$ cat src/rtl/stream_demux_pkg.sv
// stream_demux shared definitions.
// Select-width helper and channel state encoding.
package stream_demux_pkg;

   typedef enum logic {
      CH_EMPTY = 1'b0,
      CH_FULL  = 1'b1
   } ch_state_e;

   // Bits needed to index n channels (n >= 2).
   function automatic int sel_w(input int n);
      int w;
      w = 0;
      for (int i = 0; i < 31; i++) begin
         if ((1 << i) < n) w = i + 1;
      end
      return w;
   endfunction

endpackage

$ cat src/rtl/demux_ch_reg.sv
// One-entry channel register of stream_demux.
// Load has priority over drain so fill+drain stays full.
module demux_ch_reg
   import stream_demux_pkg::*;
#(
   parameter int DATA_W = 8
) (
   input  logic              clk,
   input  logic              rst_n,
   input  logic              load_i,
   input  logic              drain_i,
   input  logic [DATA_W-1:0] data_i,
   output logic              valid_o,
   output logic [DATA_W-1:0] data_o
);

   ch_state_e         state_q, state_d;
   logic [DATA_W-1:0] data_q, data_d;

   // Next state: capture on load, empty on drain-only.
   always_comb begin
      state_d = state_q;
      data_d  = data_q;
      if (load_i) begin
         state_d = CH_FULL;
         data_d  = data_i;
      end else if (drain_i) begin
         state_d = CH_EMPTY;
      end
   end

   // State and payload registers.
   always_ff @(posedge clk or negedge rst_n) begin
      if (!rst_n) begin
         state_q <= CH_EMPTY;
         data_q  <= '0;
      end else begin
         state_q <= state_d;
         data_q  <= data_d;
      end
   end

   assign valid_o = (state_q == CH_FULL);
   assign data_o  = data_q;

endmodule

$ cat src/rtl/stream_demux.sv
// Stream demultiplexer: one input, NUM_CH one-entry
// output channels, addressed or round-robin routing.
module stream_demux
   import stream_demux_pkg::*;
#(
   parameter int DATA_W  = 8,
   parameter int NUM_CH  = 4,
   parameter int RR_MODE = 0
) (
   input  logic                     clk,
   input  logic                     rst_n,
   input  logic                     in_valid,
   output logic                     in_ready,
   input  logic [DATA_W-1:0]        in_data,
   input  logic [sel_w(NUM_CH)-1:0] in_sel,
   output logic [NUM_CH-1:0]        out_valid,
   input  logic [NUM_CH-1:0]        out_ready,
   output logic [NUM_CH*DATA_W-1:0] out_data,
   output logic                     drop_free
);

   localparam int SEL_W = sel_w(NUM_CH);

   logic [SEL_W-1:0]  rr_q, rr_d;
   logic [SEL_W-1:0]  tgt;
   logic              rst_done_q;
   logic              drop_free_q;
   logic              accept;
   logic [NUM_CH-1:0] load_v;
   logic [NUM_CH-1:0] drain_v;
   logic [NUM_CH-1:0] full_d;

   assign tgt = (RR_MODE != 0) ? rr_q : in_sel;

   // rst_done_q blocks acceptance in the release cycle.
   assign in_ready = rst_done_q &
                     (~out_valid[tgt] | out_ready[tgt]);
   assign accept   = in_valid & in_ready;

   for (genvar k = 0; k < NUM_CH; k++) begin : g_ch
      assign load_v[k]  = accept & (tgt == SEL_W'(k));
      assign drain_v[k] = out_valid[k] & out_ready[k];
      assign full_d[k]  = load_v[k] |
                          (out_valid[k] & ~drain_v[k]);

      demux_ch_reg #(
         .DATA_W (DATA_W)
      ) u_ch (
         .clk     (clk),
         .rst_n   (rst_n),
         .load_i  (load_v[k]),
         .drain_i (drain_v[k]),
         .data_i  (in_data),
         .valid_o (out_valid[k]),
         .data_o  (out_data[k*DATA_W +: DATA_W])
      );
   end

   // Pointer moves only on an accepted beat.
   always_comb begin
      rr_d = rr_q;
      if (accept) rr_d = rr_q + SEL_W'(1);
   end

   // Pointer, reset-release and idle flags.
   always_ff @(posedge clk or negedge rst_n) begin
      if (!rst_n) begin
         rr_q        <= '0;
         rst_done_q  <= 1'b0;
         drop_free_q <= 1'b1;
      end else begin
         rr_q        <= rr_d;
         rst_done_q  <= 1'b1;
         drop_free_q <= ~|full_d;
      end
   end

   assign drop_free = drop_free_q;

endmodule

$ cat config.mk
export PLATFORM = ihp-sg13g2
export DESIGN_NAME = stream_demux
export DESIGN_NICKNAME = d
export VERILOG_FILES = /design/src/rtl/stream_demux_pkg.sv /design/src/rtl/demux_ch_reg.sv /design/src/rtl/stream_demux.sv
export SDC_FILE = /design/constraint.sdc
export NUM_CORES = 1
export LEC_CHECK = 0
export BUFFER_PORTS_ARGS = -buffer_cell sg13g2_buf_2
export CAP_MARGIN = 20
export CORE_AREA = 20 20 102 105
export CTS_CLUSTER_DIAMETER = 120
export DETAILED_ROUTE_END_ITERATION = 10
export DIE_AREA = 0 0 122 125
export PLACE_DENSITY = 0.83
export SLEW_MARGIN = 20
export SYNTH_ARGS = -nofsm -noshare
export SYNTH_HDL_FRONTEND = slang
export SYNTH_SLANG_ARGS = --single-unit
$ cat constraint.sdc
create_clock -name clk -period 1.04 [get_ports clk]
set_clock_uncertainty 0.1 [all_clocks]
set_input_delay 0.104 -clock clk [delete_from_list [all_inputs] [get_ports clk]]
set_output_delay 0.104 -clock clk [all_outputs]
set_load 0.005 [all_outputs]
---- Word level (Yosys, flattened, before mapping) ----
Cells that the tools add are included.
operators by class
  reductions and logical operators ........ 7
  order comparisons ....................... 1
  bitwise gates (word level) .............. 24
  shift operators ......................... 0
  $mul .................................... 0
  div/mod/pow operators ................... 0
  add/sub/neg operators ................... 0
  multiplexer cells ....................... 12
  equal/unequal tests ..................... 3
operators by type and width
  cell                number
  $and 1x1->1         14
  $mux 1              10
  $reduce_bool 2->1   4
  $not 1->1           5
  $or 1x1->1          5
  $bmux 1 s2          2
  $eq 2x2->1 const B  2
  $reduce_or 4->1     1
  $lt 2x3->1 const B  1
  $eq 2x1->1 const B  1
  $logic_not 2->1     1
  $logic_not 1->1     1
storage, ports and cells
  memory bits (read-only) ................. 0
  output and inout bits ................... 38
  RAM bits ................................ 0
  memories ................................ 0
  register bits after elaboration ......... 38
  bits in latches ......................... 0
  word-level logic and storage cells ...... 57

---- Depth between registers and ports, before layout ----
Gate-level depths: netlist of run 1.
  depth after elaboration ................. 10
  mapped depth ............................ 4
  depth with buffers taken out ............ 3

---- Cells and area by module ----
From an unflattened synthesis of run 1, not the netlist that was laid out.
unflattened totals
  cell total of the unflattened synthesis .. 104
  area, all modules ....................... 2928.4 µm²
by module, submodules not included
  module        area each (µm²)  seq. area each (µm²)  cells each  instances
  demux_ch_reg  649.6            440.9                 20          4
  stream_demux  330.2            98.0                  24          1

---- Worst setup path before layout of run 1 ----
OpenSTA, ideal clock, no wires.
  kind .................................... register to register
  from .................................... register g_ch[1].u_ch.state_q
  to ...................................... register g_ch[1].u_ch.data_q[0]
  cell stages (with the launch flop) ...... 4
  setup slack ............................. -16 ps
  required time ........................... 818 ps
  path buffers ............................ 0
  data arrival time ....................... 833 ps
  path through ............................ dfrbpq_1 > nor2b_2 > nor4_2 > mux2_1
on the way
  word-level cells in the longest chain between the ends .. 7
ends and longest elaborated chain
  item                          RTL line            text
  start: declaration            demux_ch_reg.sv:17  ch_state_e state_q, state_d;
  start signal: assignment      demux_ch_reg.sv:38  state_q <= state_d;
  $bmux 1 s2                    stream_demux.sv:37  (~out_valid[tgt] | out_ready[tgt]);
  $mux 1 (not written as such)  stream_demux.sv:37
  $not 1->1                     stream_demux.sv:37
  $or 1x1->1                    stream_demux.sv:37
  $and 1x1->1                   stream_demux.sv:36  assign in_ready = rst_done_q &
  $and 1x1->1                   stream_demux.sv:38  assign accept = in_valid & in_ready;
  $and 1x1->1                   stream_demux.sv:41  assign load_v[k] = accept & (tgt == SEL_W'(k));
  end signal: assignment        demux_ch_reg.sv:39  data_q <= data_d;
  end: declaration              demux_ch_reg.sv:18  logic [DATA_W-1:0] data_q, data_d;
No other way between the ends. The select of a mux whose other input is x is not followed.
A chain may end at the register's enable or synchronous reset.

---- Final worst setup path of run 1 ----
  from .................................... register g_ch[2].u_ch.state_q
  to ...................................... register g_ch[2].u_ch.data_q[3]
on the way
  word-level cells in the longest chain between the ends .. 7
ends and longest elaborated chain
  item                          RTL line
  start: declaration            demux_ch_reg.sv:17
  start signal: assignment      demux_ch_reg.sv:38
  $bmux 1 s2                    stream_demux.sv:37
  $mux 1 (not written as such)  stream_demux.sv:37
  $not 1->1                     stream_demux.sv:37
  $or 1x1->1                    stream_demux.sv:37
  $and 1x1->1                   stream_demux.sv:36
  $and 1x1->1                   stream_demux.sv:38
  $and 1x1->1                   stream_demux.sv:41
  end signal: assignment        demux_ch_reg.sv:39
  end: declaration              demux_ch_reg.sv:18
No other way between the ends. The select of a mux whose other input is x is not followed.

==> results.py, run 1 <==
metrics = {
    "setup_path": {
        "end_kind": "flop",
        "crit_cells": 5,
        "critPathSlowestCell": "dfrbpq_1",
        "critPathBufInv": 2,
        "critPathMaxFanout": 8,
        "crit_family": "simple AND/OR/NAND/NOR gates",
        "start_kind": "flop",
        "cpPeakStageDelay_ns": 0.18,
        "crit_chain": "nor2b_2, buf_2, nor4_2, buf_8, mux2_1",
        "reg2reg_from": "g_ch[2].u_ch.valid_o$_DFFE_PN0P_",
        "r2r-end": "g_ch[2].u_ch.data_o[3]$_DFFE_PN0P_",
        "reg2reg_depth": 5,
        "worstSetupPathType": "flop to flop",
        "worstPathRequired_ns": 1.04,
        "reg2reg_slack_ns": -0.01,
        "worstPathArrival_ns": 1.05,
    },
    "min_path": {
        "hp-start": "in_valid",
        "min_path_type": "input pin to flop",
        "min_to": "drop_free$_DFF_PN1_",
        "whs_path_depth": 3,
    },
    "placement": {
        "place_congestion": 0.5472,
        "placed_area_um2": 3344,
        "post-dp-hpwl_um": 4614,
        "port_buffers": 54,
        "place_inst": 162,
    },
    "global_routing": {
        "antenna_found_initial": 0,
        "overflow": 0,
        "grt_pass1_wl_um": 8589,
        "grt_usage": 0.05499,
        "grt_pass1_vias": 1183,
        "grt_max_degree": 9,
    },
    "route": {
        "ant_nets": 0,
        "drt_iter0_markers": 69,
        "drcViolationCount": 0,
        "routed_via_density": 5.520,
        "wl_per_cell_um": 30.46,
        "vias": 1082,
        "drt_wl_total_um": 5971,
        "first_pass_iters": 4,
    },
    "sta": {
        "tns_ns": -0.03949,
        "setup_ws_ns": -0.01041,
        "maxSlewHeadroom": 0.9144,
        "fmax_mhz": 952.0,
        "rsz0062_at_grt": "yes",
        "slew_viol_final": 0,
        "drv_fanout": 0,
        "finalHoldViolCount": 0,
        "finalCritPeriodShare": 1.010,
        "finalSetupViolations": 7,
        "tightestPinTransition_ns": 0.2145,
        "min_period_ns": 1.050,
    },
    "logic_synthesis": {
        "synth_top_cell_by_area": "dfrbpq_1",
        "synthDominantCellAreaShare": 0.6759,
        "netlist_instances": 97,
        "synth.area.top_cells": "dfrbpq_1, mux2_1, nor4_2",
        "synth_seq_area_share": 0.6759,
        "ys_types": 19,
        "ys.flop_type": "dfrbpq_1",
        "avgSynthCellArea_um2": 28.39,
        "syn_nets": 114,
        "yosysWarnings": 1,
        "synthTopCellsByCount": "dfrbpq_1, mux2_1, buf_1",
        "syn-cell-area_um2": 2754,
        "synth.most_common_cell": "dfrbpq_1",
        "ys_seq_elements": 38,
    },
    "floorplan": {
        "coreArea_um2": 6477,
        "die-area_um2": 15250,
        "num_rows": 21,
        "die_h_um": 125,
        "dieWidth_um": 122,
        "initial_core_util": 0.4252,
        "tapCellCount": 0,
        "num_io_pins": 55,
    },
    "power_and_ir_drop": {
        "peakVddDrop_mv": 6.362,
        "p_leak_nw": 198.0,
        "powerDensity_nw_per_um2": 951.0,
    },
    "clock_network": {
        "cts_sinks": 38,
        "cts_tree": "done",
        "numCtsBuffers": 9,
        "cts_root_buf": "buf_4",
        "cts_max_level": 3,
        "clkLatencyLatePin_ns": 0.22,
        "clkTransAtPathRegs_ns": 0.04,
        "clock_path_buffers": 2,
    },
    "layout": {
        "multi_input_area_um2": 831.0,
        "final_nets": 213,
        "stdcell_count": 196,
        "drive_gt1_frac": 0.4439,
        "ff_latch_area_um2": 1863,
        "nFillCells": 324,
        "antenna_cells": 0,
        "final_area_um2": 3803,
        "syn2layout_area_growth_pct": 38.08,
    },
    "outcome": {
        "status": "finished with violations",
        "violations": "negative setup slack",
    },
    "flow_run": {
        "cap_violations": 0,
    },
}
## repair_timing
| item | 4_1_cts | 5_1_grt |
|---|---|---|
| setup buffers | 5 | 9 |
| hold buffers | 9 | 1 |
| pin swaps | 0 | 4 |
| endpoints found under the hold margin | 26 | 2 |
| endpoints found under the setup margin | 1 | 33 |
| gates resized for setup | 10 | 6 |
## registers in the layout, indices dropped and copies added (netlist names)
signal and cells:
drop_free 1, g_ch.u_ch.data_o 32, g_ch.u_ch.valid_o 4, rst_done_q 1
## worst min-delay path: cells and delay by family
kind,cells,cell delay [ns]
buf+inv,1,0.06
compound gates,1,0.07
simple gates,1,0.07
## worst max-delay path by stage
stage / end / slack [ns] / from
final: g_ch[2].u_ch.data_o[3]$_DFFE_PN0P_ / -0.01 / g_ch[2].u_ch.valid_o$_DFFE_PN0P_
after detailed placement: g_ch[1].u_ch.data_o[7]$_DFFE_PN0P_ / 0.05 / in_sel[0]
after global placement: g_ch[2].u_ch.data_o[3]$_DFFE_PN0P_ / 0.07 / g_ch[2].u_ch.valid_o$_DFFE_PN0P_
after CTS: g_ch[2].u_ch.data_o[3]$_DFFE_PN0P_ / -0.03 / g_ch[2].u_ch.valid_o$_DFFE_PN0P_
after floorplan: g_ch[1].u_ch.data_o[0]$_DFFE_PN0P_ / -0.02 / g_ch[1].u_ch.valid_o$_DFFE_PN0P_
after global routing: in_ready / -0.1 / g_ch[3].u_ch.valid_o$_DFFE_PN0P_
## power by group
part           internal (mW)  switching [mW]
Sequential              2.33           0.103
Clock                  0.322           0.314
Combinational          0.344           0.199
## cells in the final DEF, fill, tap and decap left out
cell	count
dlygate4sd2_1	1
or2_1	1
nor2b_2	4
mux4_1	1
dfrbpq_2	1
buf_1	18
nand2b_1	1
o21ai_1	1
buf_2	60
nor2_2	1
dfrbpq_1	37
nand2_2	1
mux2_1	32
dlygate4sd3_1	9
buf_4	11
nor4_2	3
buf_8	3
or4_1	1
inv_2	1
nor4_1	1
inv_1	5
tiehi	1
or2_2	2
## cell type report
cell class,instances,area share
inverters,4,0.006202
clock inverters,2,0.002863
tie cells,1,0.001908
clock buffers,9,0.03435
flip-flops and latches,38,0.4900
repair buffers,93,0.2462
multi-input cells,49,0.2185
## cell families after synthesis
| logic type | count (synthesis) | synth area share |
|---|---|---|
| AOI/OAI and AO/OA | 1 | 0.003294 |
| buffers and inverters | 9 | 0.02240 |
| DFF | 38 | 0.6759 |
| muxes | 33 | 0.2246 |
| other | 1 | 0.002635 |
| and+or+nand+nor | 15 | 0.07115 |
## metal layers
layer   vias to the layer above  wire length, um  track usage
Metal4                        0               39            0
Metal3                       10             2552      0.08668
Metal1                      567                -            -
Metal5                        -                0            0
Metal2                      505             3379       0.1383
## per-stage QoR
stage,hold WS [ns],power (mW),setup slack (ns),utilization
final,0.02242,3.617,-0.01041,0.5871
after global routing,0.01363,3.754,-0.09503,0.5871
after CTS,-0.008297,3.627,-0.02726,0.5703
after detailed placement,0.2090,2.969,0.04602,0.5162
after global placement,0.2080,2.943,0.07379,0.5162
after floorplan,0.1010,2.618,-0.01552,-
Note: power is estimated with default switching activity, not from simulation.
==> run 2, diff against run 1 <==
Settings changed: ABC_AREA from default to 1, CORE_AREA 20 20 102 105 to 20 20 109 112, DIE_AREA 0 0 122 125 to 0 0 129 132, PLACE_DENSITY 0.83 to 0.81.
==> results.py, run 2 <==
metrics = {
    "clock_network": {
        "clkLatencyLatePin_ns": 0.22,
        "cts_tree": "done",
        "cts_root_buf": "buf_4",
        "clkTransAtPathRegs_ns": 0.04,
        "clock_path_buffers": 2,
        "cts_sinks": 38,
        "cts_max_level": 3,
        "numCtsBuffers": 9,
    },
    "setup_path": {
        "critPathSlowestCell": "dfrbpq_2",
        "crit_chain": "nor2b_2, nor2_2, nand2_2, a21oi_2, buf_8, buf_8, nand4_1, nand2_1",
        "cpPeakStageDelay_ns": 0.20,
        "end_kind": "flop",
        "worstSetupPathType": "flop to flop",
        "start_kind": "flop",
        "worstPathRequired_ns": 1.04,
        "worstPathArrival_ns": 1.16,
        "critPathMaxFanout": 6,
        "critical_path.most_common_cell": "buf_8",
    },
    "sta": {
        "maxSlewHeadroom": 0.9073,
        "rsz0062_at_grt": "yes",
        "finalCritPeriodShare": 1.115,
        "tns_ns": -2.803,
        "finalSetupViolations": 36,
        "drv_fanout": 0,
        "setup_ws_ns": -0.1199,
        "min_period_ns": 1.160,
        "tightestPinTransition_ns": 0.2324,
        "finalHoldViolCount": 0,
        "slew_viol_final": 0,
        "fmax_mhz": 862.1,
    },
    "logic_synthesis": {
        "synth_top_cell_by_area": "dfrbpq_1",
        "synth.most_common_cell": "nand2_1",
        "synthDominantCellAreaShare": 0.5800,
        "ys_seq_elements": 38,
        "synth.area.top_cells": "dfrbpq_1, nand2_1, nand4_1",
        "synthTopCellsByCount": "nand2_1, dfrbpq_1, nand4_1",
        "yosysWarnings": 1,
        "syn-cell-area_um2": 3210,
        "synth_seq_area_share": 0.5800,
        "avgSynthCellArea_um2": 16.54,
        "ys.flop_type": "dfrbpq_1",
        "ys_types": 18,
        "syn_nets": 211,
        "netlist_instances": 194,
    },
    "route": {
        "routed_via_density": 5.782,
        "ant_nets": 0,
        "dr_wl_metal4_um": 455,
        "metal2Wirelength_um": 4151,
        "metal3_length_um": 3397,
        "drcViolationCount": 0,
        "wl_per_cell_um": 25.99,
        "drt_iter0_markers": 116,
        "first_pass_iters": 4,
        "drt_wl_total_um": 8004,
        "vias": 1781,
    },
    "global_routing": {
        "grt_pass1_vias": 1801,
        "antenna_found_initial": 0,
        "grt_max_degree": 9,
        "grt_usage": 0.06479,
        "grt_pass1_wl_um": 11800,
        "overflow": 0,
    },
    "power_and_ir_drop": {
        "power_frac_seq": 0.645,
        "powerDensity_nw_per_um2": 814.5,
        "switching_share": 0.1972,
        "p_leak_nw": 232.3,
        "pwr-share-comb": 0.185,
        "internal_power_mw": 3.028,
        "p_switching_mw": 0.7438,
        "clkPwrFrac": 0.170,
        "peakVddDrop_mv": 7.170,
    },
    "floorplan": {
        "die-area_um2": 17030,
        "tapCellCount": 0,
        "die_h_um": 132,
        "num_io_pins": 55,
        "num_rows": 23,
        "initial_core_util": 0.4157,
        "dieWidth_um": 129,
        "coreArea_um2": 7720,
    },
    "placement": {
        "post-dp-hpwl_um": 5764,
        "place_congestion": 0.5006,
        "post-place-ws_ns": -0.1710,
        "port_buffers": 54,
    },
    "layout": {
        "largest_reg_flops": 32,
        "antenna_cells": 0,
        "final_cell_mix": "buf_2, nand2_2, nand4_1",
        "drive_gt1_frac": 0.4383,
        "layout_commonest_cell": "buf_2",
        "syn2layout_area_growth_pct": 44.26,
        "final_nets": 325,
    },
    "outcome": {
        "status": "finished with violations",
        "violations": "negative setup slack",
    },
    "min_path": {
        "min_path_type": "input pin to flop",
    },
    "flow_run": {
        "cap_violations": 0,
    },
}
run 2: path summary, 6_finish.rpt:
kind,depth (start not counted),startpoint,slack (ns),to
min reg2reg,2,g_ch[1].u_ch.data_o[2]$_DFFE_PN0P_,0.19,g_ch[1].u_ch.data_o[2]$_DFFE_PN0P_
min in group asynchronous,2,rst_n,0.37,g_ch[3].u_ch.data_o[5]$_DFFE_PN0P_
max,8,g_ch[2].u_ch.valid_o$_DFFE_PN0P_,-0.12,g_ch[2].u_ch.data_o[5]$_DFFE_PN0P_
max in group asynchronous,3,rst_n,0.16,g_ch[0].u_ch.valid_o$_DFFE_PN0P_
min,3,out_ready[3],0.02,g_ch[3].u_ch.valid_o$_DFFE_PN0P_
max reg2reg,8,g_ch[2].u_ch.valid_o$_DFFE_PN0P_,-0.12,g_ch[2].u_ch.data_o[5]$_DFFE_PN0P_
run 2: layout make-up:
cell class              instances  area (um2)
multi-input cells             129        1285
repair buffers                118        1268
tie cells                       1       7.258
clock inverters                 2       10.89
fillers                       388        3090
inverters                      11       61.69
flip-flops and latches         38        1867
clock buffers                   9       130.6
run 2: layer usage:
metal | vias up | share of wire | GRT usage
Metal3 | 74 | 0.42 | 0.1049
Metal2 | 798 | 0.52 | 0.1594
Metal1 | 909 | - | -
Metal5 | - | 0 | 0
Metal4 | 0 | 0.057 | 0
run 2: cells by family (layout without fill, tap and decap cells):
kind of cell,Yosys count,count (layout),synth area share
simple gates,125,125,0.3335
other cells,1,1,0.002261
flops,38,38,0.5800
buf+inv,26,140,0.07066
compound gates,4,4,0.01356
run 2: what timing repair did:
item / 4_1_cts / 5_1_grt
hold endpoints to repair: 30 / 0
pin swaps: 4 / 5
hold buffers: 12 / 0
setup buffers: 7 / 3
endpoints found under the setup margin: 34 / 38
resized for setup: 27 / 36
run 2: worst max-delay path: cells and delay by family, from the launching register on:
family | cells | cell delay [ns]
AOI/OAI and AO/OA | 1 | 0.14
and+or+nand+nor | 5 | 0.40
DFF | 1 | 0.20
buffers and inverters | 2 | 0.21
run 2: per-stage QoR:
stage               instances    util  area [um2]  hold WS [ns]  power, mW
floorplan                 194       -        3210       0.07782      2.629
global placement          278  0.5076        3919        0.1708      2.961
detailed placement        278  0.5076        3919        0.1753      2.983
CTS                       308  0.5796        4474      0.001965      3.719
global route              308  0.5998        4630      0.003033      3.939
finish                    308  0.5998        4630       0.02026      3.772
run 2: power by group through the flow:
stage / clock network (mW) / registers [mW] / logic [mW]
finish: 0.641 / 2.43 / 0.697
global route: 0.719 / 2.45 / 0.767
CTS: 0.658 / 2.42 / 0.645
detailed placement: 0 / 2.43 / 0.552
global placement: 0 / 2.43 / 0.535
floorplan: 0 / 2.42 / 0.208
